===== src/rtl/os_scheduler.sv =====
// Round-robin process scheduler for a single-issue CPU.
// Boots through BIOS, then time-slices the loaded programs. Each switch
// copies the register file to or from context memory, one register per
// cycle. A process that executes HALT is retired and is never scheduled again.
module os_scheduler #(
   parameter int          NPROC     = 4,
   parameter int          QUANTUM   = 1000,
   parameter logic [31:0] PC_BASE   = 32'h0000_1000,
   parameter logic [31:0] PC_STRIDE = 32'h0000_1000
) (
   input  logic             clk,
   input  logic             reset,
   input  logic             halt,
   input  logic [NPROC-1:0] proc_valid,
   input  logic [31:0]      pc_in,
   output logic             sel_bios,
   output logic             cpu_stall,
   output logic [1:0]       cur_pid,
   output logic             ctx_save,
   output logic             ctx_restore,
   output logic [4:0]       ctx_reg_idx,
   output logic             pc_load,
   output logic [31:0]      pc_out,
   output logic             all_done
);

   localparam int CW = (QUANTUM > 2) ? $clog2(QUANTUM) : 1;

   typedef enum logic [2:0] {
      S_BIOS    = 3'd0,
      S_SELECT  = 3'd1,
      S_RESTORE = 3'd2,
      S_RUN     = 3'd3,
      S_SAVE    = 3'd4,
      S_IDLE    = 3'd5
   } state_t;

   state_t          state, state_nxt;
   logic [4:0]      idx;
   logic [CW-1:0]   counter;
   logic [NPROC-1:0] done;
   logic [31:0]     pc_table [NPROC];

   logic            sel_found;
   logic [1:0]      sel_pid;
   logic            last_reg;
   logic            expire;

   assign last_reg = (idx == 5'd31);
   assign expire   = (counter == CW'(QUANTUM - 1));

   // Round-robin pick: scan from cur_pid+1 around to cur_pid itself. The
   // loop runs farthest-first so the nearest runnable candidate wins.
   always_comb begin
      logic [1:0] cand;
      sel_found = 1'b0;
      sel_pid   = cur_pid;
      cand      = '0;
      for (int k = NPROC; k >= 1; k--) begin
         cand = 2'((32'(cur_pid) + k) % NPROC);
         if (proc_valid[cand] && !done[cand]) begin
            sel_found = 1'b1;
            sel_pid   = cand;
         end
      end
   end

   // State register.
   always_ff @(posedge clk or posedge reset) begin
      if (reset) state <= S_BIOS;
      else       state <= state_nxt;
   end

   // Next-state logic. In RUN, halt takes priority over quantum expiry.
   always_comb begin
      state_nxt = state;
      case (state)
         S_BIOS:    if (halt) state_nxt = S_SELECT;
         S_SELECT:  state_nxt = sel_found ? S_RESTORE : S_IDLE;
         S_RESTORE: if (last_reg) state_nxt = S_RUN;
         S_RUN: begin
            if (halt)        state_nxt = S_SELECT;
            else if (expire) state_nxt = S_SAVE;
         end
         S_SAVE:    if (last_reg) state_nxt = S_SELECT;
         S_IDLE:    state_nxt = S_IDLE;
         default:   state_nxt = S_BIOS;
      endcase
   end

   // Scheduler datapath: owner pid, copy index, slice counter, retire flags
   // and saved PCs. Reset aborts any copy in flight and reloads the PC table.
   always_ff @(posedge clk or posedge reset) begin
      if (reset) begin
         cur_pid <= 2'(NPROC - 1);
         idx     <= '0;
         counter <= '0;
         done    <= '0;
         for (int i = 0; i < NPROC; i++)
            pc_table[i] <= PC_BASE + 32'(i) * PC_STRIDE;
      end else begin
         case (state)
            S_SELECT: begin
               idx <= '0;
               if (sel_found) cur_pid <= sel_pid;
            end
            S_RESTORE: begin
               idx <= idx + 5'd1;
               if (last_reg) counter <= '0;
            end
            S_RUN: begin
               idx     <= '0;
               counter <= counter + 1'b1;
               if (halt)        done[cur_pid]     <= 1'b1;
               else if (expire) pc_table[cur_pid] <= pc_in;
            end
            S_SAVE:  idx <= idx + 5'd1;
            default: idx <= '0;
         endcase
      end
   end

   // Moore output decode from the registered state.
   always_comb begin
      sel_bios    = 1'b0;
      cpu_stall   = 1'b1;
      ctx_save    = 1'b0;
      ctx_restore = 1'b0;
      ctx_reg_idx = '0;
      pc_load     = 1'b0;
      pc_out      = '0;
      all_done    = 1'b0;
      case (state)
         S_BIOS: begin
            sel_bios  = 1'b1;
            cpu_stall = 1'b0;
         end
         S_RESTORE: begin
            ctx_restore = 1'b1;
            ctx_reg_idx = idx;
            if (last_reg) begin
               pc_load = 1'b1;
               pc_out  = pc_table[cur_pid];
            end
         end
         S_RUN:   cpu_stall = 1'b0;
         S_SAVE: begin
            ctx_save    = 1'b1;
            ctx_reg_idx = idx;
         end
         S_IDLE:  all_done = 1'b1;
         default: cpu_stall = 1'b1;
      endcase
   end

endmodule


===== config.mk =====
export PLATFORM = asap7
export DESIGN_NAME = os_scheduler
export DESIGN_NICKNAME = d
export VERILOG_FILES = /design/src/rtl/os_scheduler.sv
export SDC_FILE = /design/constraint.sdc
export NUM_CORES = 1
export LEC_CHECK = 0
export ABC_AREA = 1
export BUFFER_PORTS_ARGS = -buffer_cell BUFx2_ASAP7_75t_R
export CAP_MARGIN = 40
export CORE_MARGIN = 0.5
export CORE_UTILIZATION = 60
export CORNER = BC
export CTS_CLUSTER_SIZE = 30
export DETAILED_ROUTE_END_ITERATION = 8
export PLACE_DENSITY = 0.82
export SYNTH_ARGS = -nofsm -noshare
export SYNTH_HDL_FRONTEND = slang
export SYNTH_SLANG_ARGS = --single-unit

===== constraint.sdc =====
# times in ps, capacitances in fF
create_clock -name clk -period 550 [get_ports clk]
set_input_delay 27.5 -clock clk [delete_from_list [all_inputs] [get_ports clk]]
set_output_delay 27.5 -clock clk [all_outputs]
set_load 2 [all_outputs]

===== asap7_excerpts/config.mk =====
# Excerpt of asap7/config.mk
# A value set with ?= is a default, which the design's own settings replace.
export DONT_USE_CELLS          = *x1p*_ASAP7* *xp*_ASAP7*
export DONT_USE_CELLS          += SDF* ICG*
export PLACE_DENSITY ?= 0.60
export MIN_ROUTING_LAYER       ?= M2
export MIN_CLK_ROUTING_LAYER   ?= M4
export MAX_ROUTING_LAYER       ?= M7

===== asap7_excerpts/tech.lef =====
# Excerpt of asap7/lef/asap7_tech_1x_201209.lef
LAYER M1
  TYPE ROUTING ;
  DIRECTION VERTICAL ;
  PITCH 0.036 ;
  WIDTH 0.018 ;
END M1
LAYER M2
  TYPE ROUTING ;
  DIRECTION HORIZONTAL ;
  WIDTH 0.018 ;
  PITCH 0.045 0.036 ;
END M2
LAYER M3
  TYPE ROUTING ;
  DIRECTION VERTICAL ;
  PITCH 0.036 ;
  WIDTH 0.018 ;
END M3
LAYER M4
  TYPE ROUTING ;
  DIRECTION HORIZONTAL ;
  PITCH 0.048 ;
  WIDTH 0.024 ;
END M4
LAYER M5
  TYPE ROUTING ;
  DIRECTION VERTICAL ;
  PITCH 0.048 ;
  WIDTH 0.024 ;
END M5
LAYER M6
  TYPE ROUTING ;
  DIRECTION HORIZONTAL ;
  PITCH 0.064 ;
  WIDTH 0.032 ;
END M6
LAYER M7
  TYPE ROUTING ;
  DIRECTION VERTICAL ;
  PITCH 0.064 ;
  WIDTH 0.032 ;
  TYPE ROUTING ;
  DIRECTION VERTICAL ;
END M7
# Excerpt of asap7/lef/asap7sc7p5t_28_R_1x_220121a.lef
SITE asap7sc7p5t
  CLASS CORE ;
  SIZE 0.054 BY 0.270 ;
END asap7sc7p5t

===== asap7_excerpts/setRC.tcl =====
# Excerpt of asap7/setRC.tcl
# Resistance in kohm and capacitance in fF, per um of wire. Final timing uses extracted values instead.
set_layer_rc -layer M2 -resistance 4.62311E-02 -capacitance 1.84542E-01
set_layer_rc -layer M3 -resistance 3.63251E-02 -capacitance 1.53955E-01
set_layer_rc -layer M4 -resistance 2.03083E-02 -capacitance 1.89434E-01
set_layer_rc -layer M5 -resistance 1.93005E-02 -capacitance 1.71593E-01
set_layer_rc -layer M6 -resistance 1.18619E-02 -capacitance 1.76146E-01
set_layer_rc -layer M7 -resistance 1.25311E-02 -capacitance 1.47030E-01
set_wire_rc -signal -resistance 3.23151E-02 -capacitance 1.73323E-01
set_wire_rc -clock -resistance 5.13971E-02 -capacitance 1.44549E-01

===== asap7_excerpts/cells.lib =====
/* Excerpt of the cell library that the flow read, with its values unchanged. It holds, for a
   selection of cell families, the type with the most instances after synthesis (run 1). Some cells
   of the worst setup path after layout (run 1) are included. Delay tables are given for some arcs
   of that path. The other tables are samples, cut to their first index points. All files have the
   units and conditions of the first. Other cells, attributes and tables are omitted. */
/* asap7/lib/NLDM/asap7sc7p5t_INVBUF_RVT_FF_nldm_220122.lib.gz */
library (asap7sc7p5t_INVBUF_RVT_FF_nldm_211120) {
  delay_model : table_lookup;
  capacitive_load_unit (1,ff);
  leakage_power_unit : "1pW";
  time_unit : "1ps";
  voltage_unit : "1V";
  nom_temperature : 0;
  nom_voltage : 0.77;
  operating_conditions (PVT_0P77V_0C) {
    process : 1;
    temperature : 0;
    voltage : 0.77;
  }
  cell (INVx1_ASAP7_75t_R) {
    area : 0.04374;
    leakage_power () {
      value : 32.6162;
    }
    pin (Y) {
      direction : output;
      function : "!A";
    }
    pin (A) {
      direction : input;
      capacitance : 0.683716;
      rise_capacitance : 0.683678;
      fall_capacitance : 0.683716;
    }
  }
}
/* asap7/lib/NLDM/asap7sc7p5t_OA_RVT_FF_nldm_211120.lib.gz */
library (asap7sc7p5t_OA_RVT_FF_nldm_211120) {
  power_lut_template (power_template_7x7_x1) {
    variable_1 : input_transition_time;
    variable_2 : total_output_net_capacitance;
  }
  cell (OAI21x1_ASAP7_75t_R) {
    area : 0.11664;
    leakage_power () {
      value : 91.5746;
    }
    pin (Y) {
      direction : output;
      function : "(!A1 * !A2) + (!B)";
      internal_power () {
        related_pin : "B";
        when : "(!A1 * A2)";
        rise_power (power_template_7x7_x1) {
          index_1 ("5, 10");
          index_2 ("0.72, 1.44");
          values ( \
            "0.448331, 0.457", \
            "0.437945, 0.443176" \
          );
        }
      }
    }
    pin (A1) {
      direction : input;
      capacitance : 1.23921;
      rise_capacitance : 1.23921;
      fall_capacitance : 1.22492;
    }
    pin (A2) {
      direction : input;
      capacitance : 1.07892;
      rise_capacitance : 1.07761;
      fall_capacitance : 1.07892;
    }
    pin (B) {
      direction : input;
      capacitance : 1.37889;
      rise_capacitance : 1.37827;
      fall_capacitance : 1.37889;
    }
  }
}
/* asap7/lib/NLDM/asap7sc7p5t_SIMPLE_RVT_FF_nldm_211120.lib.gz */
library (asap7sc7p5t_SIMPLE_RVT_FF_nldm_250407) {
  lu_table_template (delay_template_7x7) {
    variable_1 : input_net_transition;
    variable_2 : total_output_net_capacitance;
  }
  cell (NAND2x2_ASAP7_75t_R) {
    area : 0.1458;
    pin (Y) {
      direction : output;
      function : "(!A) + (!B)";
      timing () {
        related_pin : "B";
        timing_sense : negative_unate;
        timing_type : combinational;
        cell_fall (delay_template_7x7) {
          index_1 ("5, 10, 20, 40, 80, 160, 320");
          index_2 ("1.44, 2.88, 5.76, 11.52, 23.04, 46.08, 92.16");
          values ( \
            "5.19586, 6.74077, 9.7204, 15.5943, 27.2733, 50.5912, 97.2108", \
            "6.33679, 8.18775, 11.2237, 17.1119, 28.8092, 52.1383, 98.758", \
            "7.66387, 10.1078, 13.9841, 20.1783, 31.9038, 55.2383, 101.869", \
            "9.16517, 12.4305, 17.5801, 25.558, 38.0818, 61.4642, 108.167", \
            "10.6479, 14.888, 21.7986, 32.4248, 48.6971, 73.8867, 120.57", \
            "11.4928, 17.1735, 26.2761, 40.5253, 62.1803, 94.8745, 145.462", \
            "10.3385, 17.9382, 30.049, 48.7805, 77.8976, 121.511, 187.362" \
          );
        }
      }
    }
    pin (A) {
      direction : input;
      capacitance : 2.09909;
      rise_capacitance : 2.09909;
      fall_capacitance : 2.03619;
    }
    pin (B) {
      direction : input;
      capacitance : 2.22176;
      rise_capacitance : 2.21795;
      fall_capacitance : 2.22176;
    }
  }
  cell (NOR2x2_ASAP7_75t_R) {
    area : 0.1458;
    pin (Y) {
      direction : output;
      function : "(!A * !B)";
      timing () {
        related_pin : "A";
        timing_sense : negative_unate;
        timing_type : combinational;
        cell_fall (delay_template_7x7) {
          index_1 ("5, 10, 20, 40, 80, 160, 320");
          index_2 ("1.44, 2.88, 5.76, 11.52, 23.04, 46.08, 92.16");
          values ( \
            "6.93264, 8.73211, 12.1946, 18.9811, 32.4361, 59.2911, 112.931", \
            "8.44666, 10.2645, 13.7471, 20.5541, 34.041, 60.8854, 114.546", \
            "10.7156, 13.02, 16.8879, 23.7455, 37.2477, 64.1424, 117.774", \
            "13.7775, 16.8085, 21.8272, 29.9906, 43.7167, 70.5953, 124.258", \
            "17.9366, 21.8517, 28.4557, 39.1611, 55.9979, 83.5882, 137.283", \
            "23.6692, 28.6913, 37.2894, 51.4539, 73.5418, 107.884, 163.325", \
            "31.7071, 38.2692, 49.5177, 67.7089, 96.9505, 142.348, 211.687" \
          );
        }
      }
    }
    pin (A) {
      direction : input;
      capacitance : 2.10831;
      rise_capacitance : 2.03878;
      fall_capacitance : 2.10831;
    }
    pin (B) {
      direction : input;
      capacitance : 2.22658;
      rise_capacitance : 2.22658;
      fall_capacitance : 2.22236;
    }
  }
}
/* asap7/lib/NLDM/asap7sc7p5t_SEQ_RVT_FF_nldm_220123.lib */
library (asap7sc7p5t_SEQ_RVT_FF_nldm_220123) {
  power_lut_template (passive_power_template_7x1) {
    variable_1 : input_transition_time;
  }
  cell (DFFASRHQNx1_ASAP7_75t_R) {
    area : 0.37908;
    leakage_power () {
      value : 190.671;
    }
    pin (QN) {
      direction : output;
      function : "IQN";
    }
    pin (CLK) {
      direction : input;
      capacitance : 0.503152;
      rise_capacitance : 0.503152;
      fall_capacitance : 0.502958;
      internal_power () {
        when : "(!D * !RESETN * !SETN * !QN)";
        rise_power (passive_power_template_7x1) {
          index_1 ("5, 10, 20");
          values ( \
            "0.3345, 0.32966, 0.324972" \
          );
        }
      }
    }
    pin (D) {
      direction : input;
      capacitance : 0.623429;
      rise_capacitance : 0.623429;
      fall_capacitance : 0.620511;
    }
    pin (RESETN) {
      direction : input;
      capacitance : 0.802909;
      rise_capacitance : 0.802909;
      fall_capacitance : 0.800303;
    }
    pin (SETN) {
      direction : input;
      capacitance : 1.16446;
      rise_capacitance : 1.16211;
      fall_capacitance : 1.16446;
    }
    ff (IQN,IQNN) {
      clear : "!SETN";
      clocked_on : "CLK";
      next_state : "!D";
      preset : "!RESETN";
    }
  }
}

# == Cells and area after synthesis (run 1), for the excerpt's cell types ==
# synth_cell_usage
lib_cell,n,area_um2
INVx1,184,8.048
DFFASRHQNx1,152,57.620
OAI21x1,138,16.096
NAND2x2,114,16.621
NOR2x2,5,0.729
other types (30),302,34.890
total,895,134.005

# == Slew, load and delay along the final worst setup path (run 1) ==
# Extracted parasitics: loads include the wires, and delays are computed at the effective capacitance, not at the whole load.
# layout_launch
path_kind,reg2reg
launch_clock_arrival_ps,60.6
# layout_arcs
lib_cell,pins,edges,input_wire_delay_ps,in_slew_ps,load_fF,cell_delay_ps
DFFASRHQNx1,CLK to QN,rise to rise,0.0,11.3,24.29,106.9
NOR2x2,A to Y,rise to fall,1.3,156.8,27.92,77.5
NAND3x2,C to Y,fall to rise,6.0,110.8,35.15,90.0
BUFx6f,A to Y,rise to rise,3.2,139.3,36.92,41.4
NAND2x2,B to Y,rise to fall,8.1,51.8,1.57,9.9
OAI21x1,B to Y,fall to rise,0.2,14.1,0.77,6.6
# layout_path_end
arrival_time_ps,411.8
required_time_ps,595.8
setup_slack_ps,184.0

==> metrics.yaml, run 1 <==
timing:
  setup-violations-final: 0
  finalClockSkew_ps: 4.10
  slew_headroom_pct: 47.2
  worst_slack_ps: 184
  fin_crit_sh_pct: 66.5
  clock.fmax_mhz: 2730
  grt_setup_unrepaired: "no"
  slew_viol_final: 0
  fin_crit_ps: 366
  finalHoldViolations: 0
  setup_tns_ps: 0
  tightest_slew_ps: 169
  hold_ws_ps: 8.07
worst_setup_path:
  startpoint_type: "flip-flop"
  path_class: "flip-flop to flip-flop"
  path_max_fanout: 34
  rrSetupSlack_ps: 184
  worstPathRequired_ps: 596
  worstPathArrival_ps: 412
  cp-end-kind: "flip-flop"
route:
  dr_total_vias: 8437
  wl_m2_um: 782
  via_per_inst: 6.47
  wire_per_inst_um: 1.68
  ant_nets: 0
  wl_m4_um: 188
  drc: 0
  first_pass_iters: 4
  wl_m3_mm: 1.17
  drt_iter0_drc: 147
  wl_mm: 2.19
final_layout:
  nets: 1221
  synthToLayoutAreaGrowth_pct: 16.6
  final_layout_size_suffix_gt1_share_pct: 31.8
  final_util_pct: 70.6
  diodes: 0
global_route:
  grt.busiest_layer: "M2"
  grt_pass1_wl_mm: 3.66
  grt_max_degree: 96
  grt.m4_usage_pct: 2.26
  grt_use_total_pct: 11.2
  grt_overflow: 0
  grtUsagem2_pct: 25.7
  use_m3_pct: 24.2
  grt_pass1_vias: 7979
logic_synthesis:
  syn_area_sq_um: 134
  syn_inst: 895
  ys.flop_type: "DFFASRHQNx1"
  synth-seq-cells: 152
  ys_warn_count: 1
  yosys.area_share.simple_pct: 20.9
  synth.distinct_cells: 35
  synthXorXnorAreaFrac_pct: 0.957
  syn_area_per_cell_sq_um: 0.150
  synth_compound_area_share_pct: 23.8
  yosys.area_share.adder_pct: 0
  synth_comb_area_leader: "compound AO/OA/AOI/OAI gates"
  seq_area_frac_synth_pct: 43.0
  synth-async-reset-ratio_pct: 100
placed_design:
  portBuffers: 83
  dp_hpwl_mm: 1.46
  gp_congestion: 0.546
  post-place-ws_ps: 176
run_status:
  status: "complete, no violations"
clocking:
  clk_path_buf_depth: 2
  cts-root-buf: "BUFx4"
  post_cts_resized: 0
  cts_sinks: 152
  clk_pin_slew_ps: 13
  cts_buffers: 17
  clk-insertion-delay-late_ps: 62
  htree_levels: 4
  cts_tree: "done"
floorplan:
  core_area_sq_um: 221
  dieArea_sq_um: 254
  io_pins: 84
  start_util_pct: 60.5
  placementRows: 55
  dieWidth_um: 15.9
  die_h_um: 15.9
power_and_ir_drop:
  ir_worst_vdd_mv: 4.78
  power.static_leakage_uw: 0.0835
  power.density_nw_per_um2: 7200
flow_run:
  maxCapViolCount: 0
min_path:
  worstHoldPathType: "input pin to async pin"
-- cells by family (layout without fill, tap and decap cells) --
logic type,Yosys count,count (layout)
other,1,152
flip-flops,152,152
AO/OA/AOI/OAI,271,271
buffers and inverters,239,388
XOR/XNOR,8,8
AND/OR/NAND/NOR,224,224
-- path summary, 6_finish.rpt --
path	endpoint	startpoint	cells past startpoint
max	pc_table[73]$_DFFE_PP0P_	cur_pid[0]$_DFFE_PP1P_	5
min	counter[6]$_DFFE_PP0P_	reset	5
max reg2reg	pc_table[73]$_DFFE_PP0P_	cur_pid[0]$_DFFE_PP1P_	5
min reg2reg	counter[1]$_DFFE_PP0P_	counter[1]$_DFFE_PP0P_	1
max in group asynchronous	pc_table[122]$_DFFE_PP0P_	reset	6
min in group clk	pc_table[127]$_DFFE_PP0P_	pc_in[31]	5
-- per-layer routing --
layer / share of wire (%) / vias to the layer above
M5: 2.0 / 0
M1: - / 3244
M4: 8.6 / 61
M3: 54 / 402
M2: 36 / 4730
M7: 0 / -
M6: 0 / 0
-- placed cells by master, fill, tap and decap left out, types with 9 or more instances in the layout --
master / count
NAND2x2: 114
AO21x1: 12
NOR2x1: 32
INVx1: 183
OAI21x1: 138
OA21x2: 33
NAND2x1: 42
BUFx10: 16
TIEHIx1: 152
AOI21x1: 15
DFFASRHQNx1: 152
BUFx2: 152
AO22x1: 70
AND3x1: 9
-- where the power goes --
group          total [uW]  leakage [uW]  internal [uW]  switching [uW]
registers             310        0.0152            267            43.8
logic                 390        0.0631            135             255
clock network         425       0.00517            258             167
total                1130        0.0835            660             465
-- Yosys cell counts, types with 3 or more instances --
cell	n	area, sq um
DFFASRHQNx1	152	57.6
OA21x2	33	3.37
NOR2x1	32	2.80
XOR2x2	6	0.962
AOI21x1	15	1.75
OAI21x1	138	16.1
NAND2x1	42	3.67
AO22x1	70	9.19
INVx2	3	0.175
NOR2x2	5	0.729
NAND3x1	6	0.962
AO21x1	12	1.05
NAND2x2	114	16.6
INVx1	184	8.05
NAND3x2	4	1.17
INVx3	3	0.219
BUFx12f	12	3.15
AND2x2	6	0.525
BUFx2	18	1.31
AND3x1	9	0.787
BUFx4f	14	1.63
-- what timing repair did --
action                                 CTS  global route
endpoints found under the hold margin  152             4
setup buffers                            0             0
hold buffers                            66             2
-- flip-flops by register name, indices dropped and copies added, names as in the netlist --
signal	cells
counter	10
state	3
cur_pid	2
pc_table	128
idx	5
done	4
-- through the flow --
stage          area [sq um]  cells  total power (uW)
6_report                156   1305              1130
5_1_grt                 156   1305              1160
4_1_cts                 156   1301              1120
3_5_place_dp            145   1203               686
3_3_place_gp            145   1201               682
2_1_floorplan           141   1046               649
-- cell type report --
cell class | instances | area, sq um
Fill cell | 1130 | 65.1
Multi-Input combinational cell | 503 | 61.2
Sequential cell | 152 | 57.6
Timing Repair Buffer | 164 | 13.3
Inverter | 192 | 8.66
Tie cell | 152 | 6.65
Clock buffer | 25 | 4.96
Tap cell | 110 | 3.21
Clock inverter | 7 | 0.627
-- critical path, cell delays in order, from the launching register on --
cell	delay, ps
DFFASRHQNx1	107
NOR2x2	78
NAND3x2	90
BUFx6f	41
NAND2x2	10
OAI21x1	7
(Power assumes the default switching activity.)
==> run 2: changes to the inputs <==
--- a/config.mk
+++ b/config.mk
@@ -9,11 +9,11 @@
 export BUFFER_PORTS_ARGS = -buffer_cell BUFx2_ASAP7_75t_R
 export CAP_MARGIN = 40
 export CORE_MARGIN = 0.5
-export CORE_UTILIZATION = 60
+export CORE_UTILIZATION = 55
 export CORNER = BC
 export CTS_CLUSTER_SIZE = 30
 export DETAILED_ROUTE_END_ITERATION = 8
-export PLACE_DENSITY = 0.82
+export PLACE_DENSITY = 0.79
 export SYNTH_ARGS = -nofsm -noshare
 export SYNTH_HDL_FRONTEND = slang
 export SYNTH_SLANG_ARGS = --single-unit
==> constraint.sdc (replaced) <==
# times in ps, capacitances in fF
create_clock -name clk -period 325 [get_ports clk]
set_input_delay 16.25 -clock clk [delete_from_list [all_inputs] [get_ports clk]]
set_output_delay 16.25 -clock clk [all_outputs]
set_load 2 [all_outputs]
==> run 2 against run 1 <==
Combinational power is 78% higher. Critical path depth increased by 2. Cell count up 4.2%. Setup slack worse by 160 ps. Count of clock-buffer cells in the layout is 5 lower. Wire length grew 3.3%. First-iteration DRC count is 19% higher. Sequential share of layout area fell by 0.70 points. Sequential power is 63% higher. Via count is 2.3% higher. Sequential cell count unchanged. Critical path type is now flip-flop to output pin. Critical endpoint is now pc_out[21].
==> metrics.yaml, run 2 (synthesized netlist as in run 1, its figures left out) <==
run_status:
  status: "complete, no violations"  # unchanged
timing:
  finalClockSkew_ps: 6.22  # was 4.10 ps
  tightest_slew_ps: 219  # was 169 ps
  slew_headroom_pct: 31.4  # was 47.2%
  setup-violations-final: 0  # unchanged
  setup_tns_ps: 0  # unchanged
  fin_crit_ps: 304
  clock.fmax_mhz: 3290
  fin_crit_sh_pct: 93.6
  finalHoldViolations: 0  # unchanged
  grt_setup_unrepaired: "no"  # unchanged
  hold_ws_ps: 1.86  # was 8.07 ps
  slew_viol_final: 0  # unchanged
worst_setup_path:
  path_max_fanout: 14  # was 34
  worstPathArrival_ps: 288  # was 412 ps
  rr_startpoint: "state[2]$_DFFE_PP0P_"  # was cur_pid[0]$_DFFE_PP1P_
  crit_start: "idx[0]$_DFF_PP0_"  # was cur_pid[0]$_DFFE_PP1P_
  startpoint_type: "flip-flop"  # unchanged
  worstPathRequired_ps: 309  # was 596 ps
  cp-end-kind: "output pin"  # was flip-flop
  path_class: "flip-flop to output pin"  # was flip-flop to flip-flop
power_and_ir_drop:
  power.static_leakage_uw: 0.0843  # was 0.0835 uW
  p_sw_uw: 809  # was 465 uW
  p_comb_share_pct: 37.5  # was 34.6%
  p_sw_share_pct: 43.6  # was 41.3%
  seqPwrFrac_pct: 27.1  # was 27.6%
  intPower_uw: 1050  # was 660 uW
  clockPowerShare_pct: 35.4  # was 37.8%
  power.density_nw_per_um2: 11700  # was 7200 nW/um^2
  ir_worst_vdd_mv: 8.97  # was 4.78 mV
floorplan:
  placementRows: 57  # was 55
  dieArea_sq_um: 276  # was 254 sq um
  die_h_um: 16.6  # was 15.9 um
  start_util_pct: 56.0  # was 60.5%
  io_pins: 84  # unchanged
  core_area_sq_um: 239  # was 221 sq um
  dieWidth_um: 16.6  # was 15.9 um
final_layout:
  fillers: 1212  # was 1130
  synthToLayoutAreaGrowth_pct: 18.9  # was 16.6%
  design_area_sq_um: 159  # was 156 sq um
  nets: 1272  # was 1221
  final_common_cell: "BUFx2"  # was INVx1
  final_layout_size_suffix_gt1_share_pct: 34.6  # was 31.8%
  largest_reg_flops: 128  # unchanged
  final_cell_mix: "BUFx2, INVx1, DFFASRHQNx1, TIEHIx1, OAI21x1"  # was INVx1, BUFx2, DFFASRHQNx1, TIEHIx1, OAI21x1
  diodes: 0  # unchanged
  top_regs: "pc_table (128), counter (10), idx (5)"  # unchanged
  regMostFlops: "pc_table"  # unchanged
placed_design:
  dpl_cell_area_sq_um: 146  # was 145 sq um
  dp_hpwl_mm: 1.49  # was 1.46 mm
  portBuffers: 83  # unchanged
  gp_congestion: 0.581  # was 0.546
clocking:
  cts_buffers: 17  # unchanged
  cts-root-buf: "BUFx4"  # unchanged
  clk_path_buf_depth: 2  # unchanged
  htree_levels: 4  # unchanged
  clk-insertion-delay-late_ps: 63  # was 62 ps
  cts_sinks: 152  # unchanged
  post_cts_resized: 0  # unchanged
  cts_tree: "done"  # unchanged
  clk_pin_slew_ps: 13  # about the same
flow_run:
  maxCapViolCount: 0  # unchanged
global_route:
  grt_overflow: 0  # unchanged
  grt_use_total_pct: 10.4  # was 11.2%
  grt_pass1_vias: 8115  # was 7979
  grt_max_degree: 113  # was 96
  grt_pass1_wl_mm: 3.78  # was 3.66 mm
route:
  dr_total_vias: 8628  # was 8437
  wl_m2_um: 823  # was 782 um
  first_pass_iters: 3  # was 4
  drt_iter0_drc: 175  # was 147
  wl_m3_mm: 1.17  # about the same
  via_per_inst: 6.34  # was 6.47
  ant_nets: 0  # unchanged
  drc: 0  # unchanged
  wl_mm: 2.26  # was 2.19 mm
  wl_m4_um: 216  # was 188 um
  wire_per_inst_um: 1.66  # was 1.68 um
min_path:
  worstHoldPathType: "input pin to flip-flop"  # was input pin to async pin
  hold_path_startpoint: "pc_in[17]"
-- run 2: cell types whose count changed in the layout (fill, tap and decap cells not counted), sizes merged --
cell	change
BUF	+46
CKINVDC	+1
INV	+4
-- run 2: path summary, 6_finish.rpt --
path                            cells after the start  slack (ps)                       end
worst max-delay path                                7          21                pc_out[21]
worst min-delay path                                5           2  pc_table[17]$_DFFE_PP0P_
worst max register to register                      7          43  pc_table[60]$_DFFE_PP0P_
worst min register to register                      1          42    counter[1]$_DFFE_PP0P_
max in group asynchronous                           6         195  pc_table[51]$_DFFE_PP0P_
min in group asynchronous                           5          11  pc_table[42]$_DFFE_PP0P_
-- run 2: metrics by stage --
step                setup WS, ps  std cells  util [%]  total power (uW)
finish                      20.7       1360      66.6              1860
CTS                         6.26       1356      66.4              1860
global placement            76.7       1212      60.8              1170
detailed placement          73.1       1212      60.8              1170
floorplan                    105       1046         -              1100
global route                9.00       1360      66.6              1920
-- run 2: power by group through the flow --
stage	logic [uW]	clock network, uW	registers, uW
finish	696	656	504
global route	732	684	507
CTS	677	663	517
detailed placement	647	0	526
global placement	643	0	525
floorplan	599	0	499
-- run 2: critical path: stages (launching register included) --
cell and delay [ps]:
DFFASRHQNx1 53, NOR2x1 15, NAND2x1 14, NOR2x1 18
AND3x1 45, BUFx3 33, OA21x2 21, BUFx2 15
-- run 2: layout make-up --
cell class	count	area, sq um	area share, %
Clock inverter	12	1.33	0.833
Clock buffer	20	3.89	2.44
Multi-Input combinational cell	503	61.2	38.4
Tap cell	114	3.32	2.09
Tie cell	152	6.65	4.17
Timing Repair Buffer	215	16.6	10.4
Inverter	192	8.66	5.44
Sequential cell	152	57.6	36.2
-- run 2: timing repair --
| action | 4_1_cts | 5_1_grt |
|---|---|---|
| setup endpoints to repair | 0 | 25 |
| hold buffers | 112 | 1 |
| setup buffers | 0 | 3 |
| hold endpoints to repair | 174 | 4 |
-- run 2: routing by layer --
layer	track usage, %	share of wire [%]	vias to the layer above
M1	-	-	3346
M2	24.4	36	4777
M3	21.6	52	438
M4	2.53	9.6	67
M5	2.26	2.1	0
M6	0	0	0
M7	0	0	-
==> run 3: changes to the inputs <==
--- a/config.mk
+++ b/config.mk
@@ -6,13 +6,13 @@
 export NUM_CORES = 1
 export LEC_CHECK = 0
 export ABC_AREA = 1
-export BUFFER_PORTS_ARGS = -buffer_cell BUFx2_ASAP7_75t_R
 export CAP_MARGIN = 40
 export CORE_MARGIN = 0.5
-export CORE_UTILIZATION = 55
+export CORE_UTILIZATION = 58
 export CORNER = BC
 export CTS_CLUSTER_SIZE = 30
 export DETAILED_ROUTE_END_ITERATION = 8
+export DONT_BUFFER_PORTS = 1
 export PLACE_DENSITY = 0.79
 export SYNTH_ARGS = -nofsm -noshare
 export SYNTH_HDL_FRONTEND = slang
==> run 3 against run 2 <==
Worst hold slack is essentially flat. Wire length grew 8.1%. Sequential cell count is the same. Via count grew 2.5%. Critical path type unchanged. Critical endpoint is now pc_out[13].
==> metrics.yaml, run 3 (synthesized netlist as in run 1, its figures left out) <==
timing:
  fin_crit_sh_pct: 96.9  # was 93.6%
  setup_tns_ps: 0  # unchanged
  slew_headroom_pct: 61.4  # was 31.4%
  grt_setup_unrepaired: "no"  # unchanged
  setup-violations-final: 0  # unchanged
  finalHoldViolations: 0  # unchanged
  clock.fmax_mhz: 3180  # was 3290 MHz
  tightest_slew_ps: 123  # was 219 ps
  fin_crit_ps: 315  # was 304 ps
  slew_viol_final: 0  # unchanged
  finalClockSkew_ps: 5.84  # was 6.22 ps
run_status:
  status: "complete, no violations"  # unchanged
worst_setup_path:
  cp-end-kind: "output pin"  # unchanged
  worstPathRequired_ps: 309  # about the same
  r2r-end: "pc_table[49]$_DFFE_PP0P_"  # was pc_table[60]$_DFFE_PP0P_
  worstPathArrival_ps: 299  # was 288 ps
  path_max_fanout: 26  # was 14
  startpoint_type: "flip-flop"  # unchanged
  path_delay_family: "simple AND/OR/NAND/NOR gates"  # unchanged
  path_buf_inv: 2  # unchanged
  path_class: "flip-flop to output pin"  # unchanged
  rrSetupSlack_ps: 42  # was 43 ps
  critPathSlowestCell: "DFFASRHQNx1"  # unchanged
  rr_startpoint: "state[2]$_DFFE_PP0P_"  # unchanged
  cpPeakStageDelay_ps: 58  # was 53 ps
  r2r_cells: 8  # was 7
  worstPathCellList: "INVx2 > AND3x4 > AND3x1 > BUFx3 > OA21x2"  # was NOR2x1 > NAND2x1 > NOR2x1 > AND3x1 > BUFx3 > OA21x2 > BUFx2
final_layout:
  nets: 1260  # was 1272
  final_layout_size_suffix_gt1_share_pct: 34.0  # was 34.6%
  largest_reg_flops: 128  # unchanged
  diodes: 0  # unchanged
  synthToLayoutAreaGrowth_pct: 19.0  # was 18.9%
  regMostFlops: "pc_table"  # unchanged
  design_area_sq_um: 159  # about the same
  final_cell_mix: "INVx1, BUFx2, DFFASRHQNx1, TIEHIx1, OAI21x1"  # was BUFx2, INVx1, DFFASRHQNx1, TIEHIx1, OAI21x1
  top_regs: "pc_table (128), counter (10), idx (5)"  # unchanged
  final_util_pct: 69.8  # was 66.6%
  final_common_cell: "INVx1"  # was BUFx2
route:
  drt_iter0_drc: 168  # was 175
  ant_nets: 0  # unchanged
  via_per_inst: 6.57  # was 6.34
  wire_per_inst_um: 1.82  # was 1.66 um
  drc: 0  # unchanged
  wl_mm: 2.44  # was 2.26 mm
  dr_total_vias: 8840  # was 8628
  first_pass_iters: 4  # was 3
power_and_ir_drop:
  power.density_nw_per_um2: 12100  # was 11700 nW/um^2
  power.static_leakage_uw: 0.0861  # was 0.0843 uW
  ir_worst_vdd_mv: 8.04  # was 8.97 mV
  finalPower_uw: 1930  # was 1860 uW
floorplan:
  placementRows: 56  # was 57
  dieWidth_um: 16.2  # was 16.6 um
  io_pins: 84  # unchanged
  dieArea_sq_um: 262  # was 276 sq um
  start_util_pct: 58.6  # was 56.0%
  die_h_um: 16.2  # was 16.6 um
  core_area_sq_um: 229  # was 239 sq um
flow_run:
  maxCapViolCount: 0  # unchanged
global_route:
  grt_max_degree: 38  # was 113
  grt_overflow: 0  # unchanged
  grt_pass1_vias: 8257  # was 8115
  grt_use_total_pct: 11.8  # was 10.4%
  grt_pass1_wl_mm: 4.02  # was 3.78 mm
clocking:
  clk_path_buf_depth: 2  # unchanged
  clk-insertion-delay-late_ps: 64  # was 63 ps
  htree_levels: 4  # unchanged
  cts_buffers: 17  # unchanged
  clk_pin_slew_ps: 12  # was 13 ps
  cts_sinks: 152  # unchanged
  hold_buffers: 180  # was 112
  cts-root-buf: "BUFx4"  # unchanged
  post-cts-setup-buffer-count: 0  # unchanged
  post_cts_resized: 0  # unchanged
  cts_tree: "done"  # unchanged
placed_design:
  portBuffers: 0  # was 83
  dp_hpwl_mm: 1.53  # was 1.49 mm
  dpl_cell_area_sq_um: 141  # was 146 sq um
  gp_congestion: 0.545  # was 0.581
min_path:
  worstHoldPathType: "input pin to async pin"  # was input pin to flip-flop
run 3: area by class of cell:
cell class,instances,area [sq um]
Clock buffer,25,4.84
Clock inverter,7,0.846
Fill cell,1034,69.1
Inverter,192,8.66
Multi-Input combinational cell,503,61.2
Sequential cell,152,57.6
Tap cell,112,3.27
Tie cell,152,6.65
Timing Repair Buffer,203,16.4
run 3: worst reg2reg max path, stage by stage (launching register included):
cell         delay, ps
DFFASRHQNx1         59
INVx3               18
NOR2x1              12
AND3x1              41
NAND3x2             45
BUFx24              32
NAND2x2             35
OAI21x1              8
BUFx2               17
run 3: worst max path at each step:
stage / endpoint / start / depth (start not counted)
after floorplan: cur_pid[0]$_DFFE_PP1P_ / reset / 1
after global placement: pc_table[120]$_DFFE_PP0P_ / state[2]$_DFFE_PP0P_ / 7
after detailed placement: pc_table[116]$_DFFE_PP0P_ / state[2]$_DFFE_PP0P_ / 7
after CTS: pc_out[14] / state[1]$_DFFE_PP0P_ / 5
after global routing: pc_out[14] / idx[0]$_DFF_PP0_ / 6
final: pc_out[13] / state[1]$_DFFE_PP0P_ / 5
run 3: report_power, final:
part           internal, uW  switching (uW)
clock                   425             286
sequential              451            55.2
combinational           253             463
run 3: layer usage:
| layer | GRT usage [%] | routed length, um |
|---|---|---|
| M2 | 28.0 | 832 |
| M6 | 0 | 0 |
| M7 | 0 | 0 |
| M4 | 3.02 | 290 |
| M5 | 2.49 | 48 |
| M3 | 24.5 | 1270 |
run 3: stage by stage:
stage          worst slack, ps  instances  hold WS [ps]
2_1_floorplan              105       1046          26.5
3_3_place_gp              74.5       1133          28.0
3_5_place_dp              71.2       1134          20.4
4_1_cts                   15.0       1346         0.987
5_1_grt                   2.58       1346          2.33
6_report                  10.1       1346          1.84
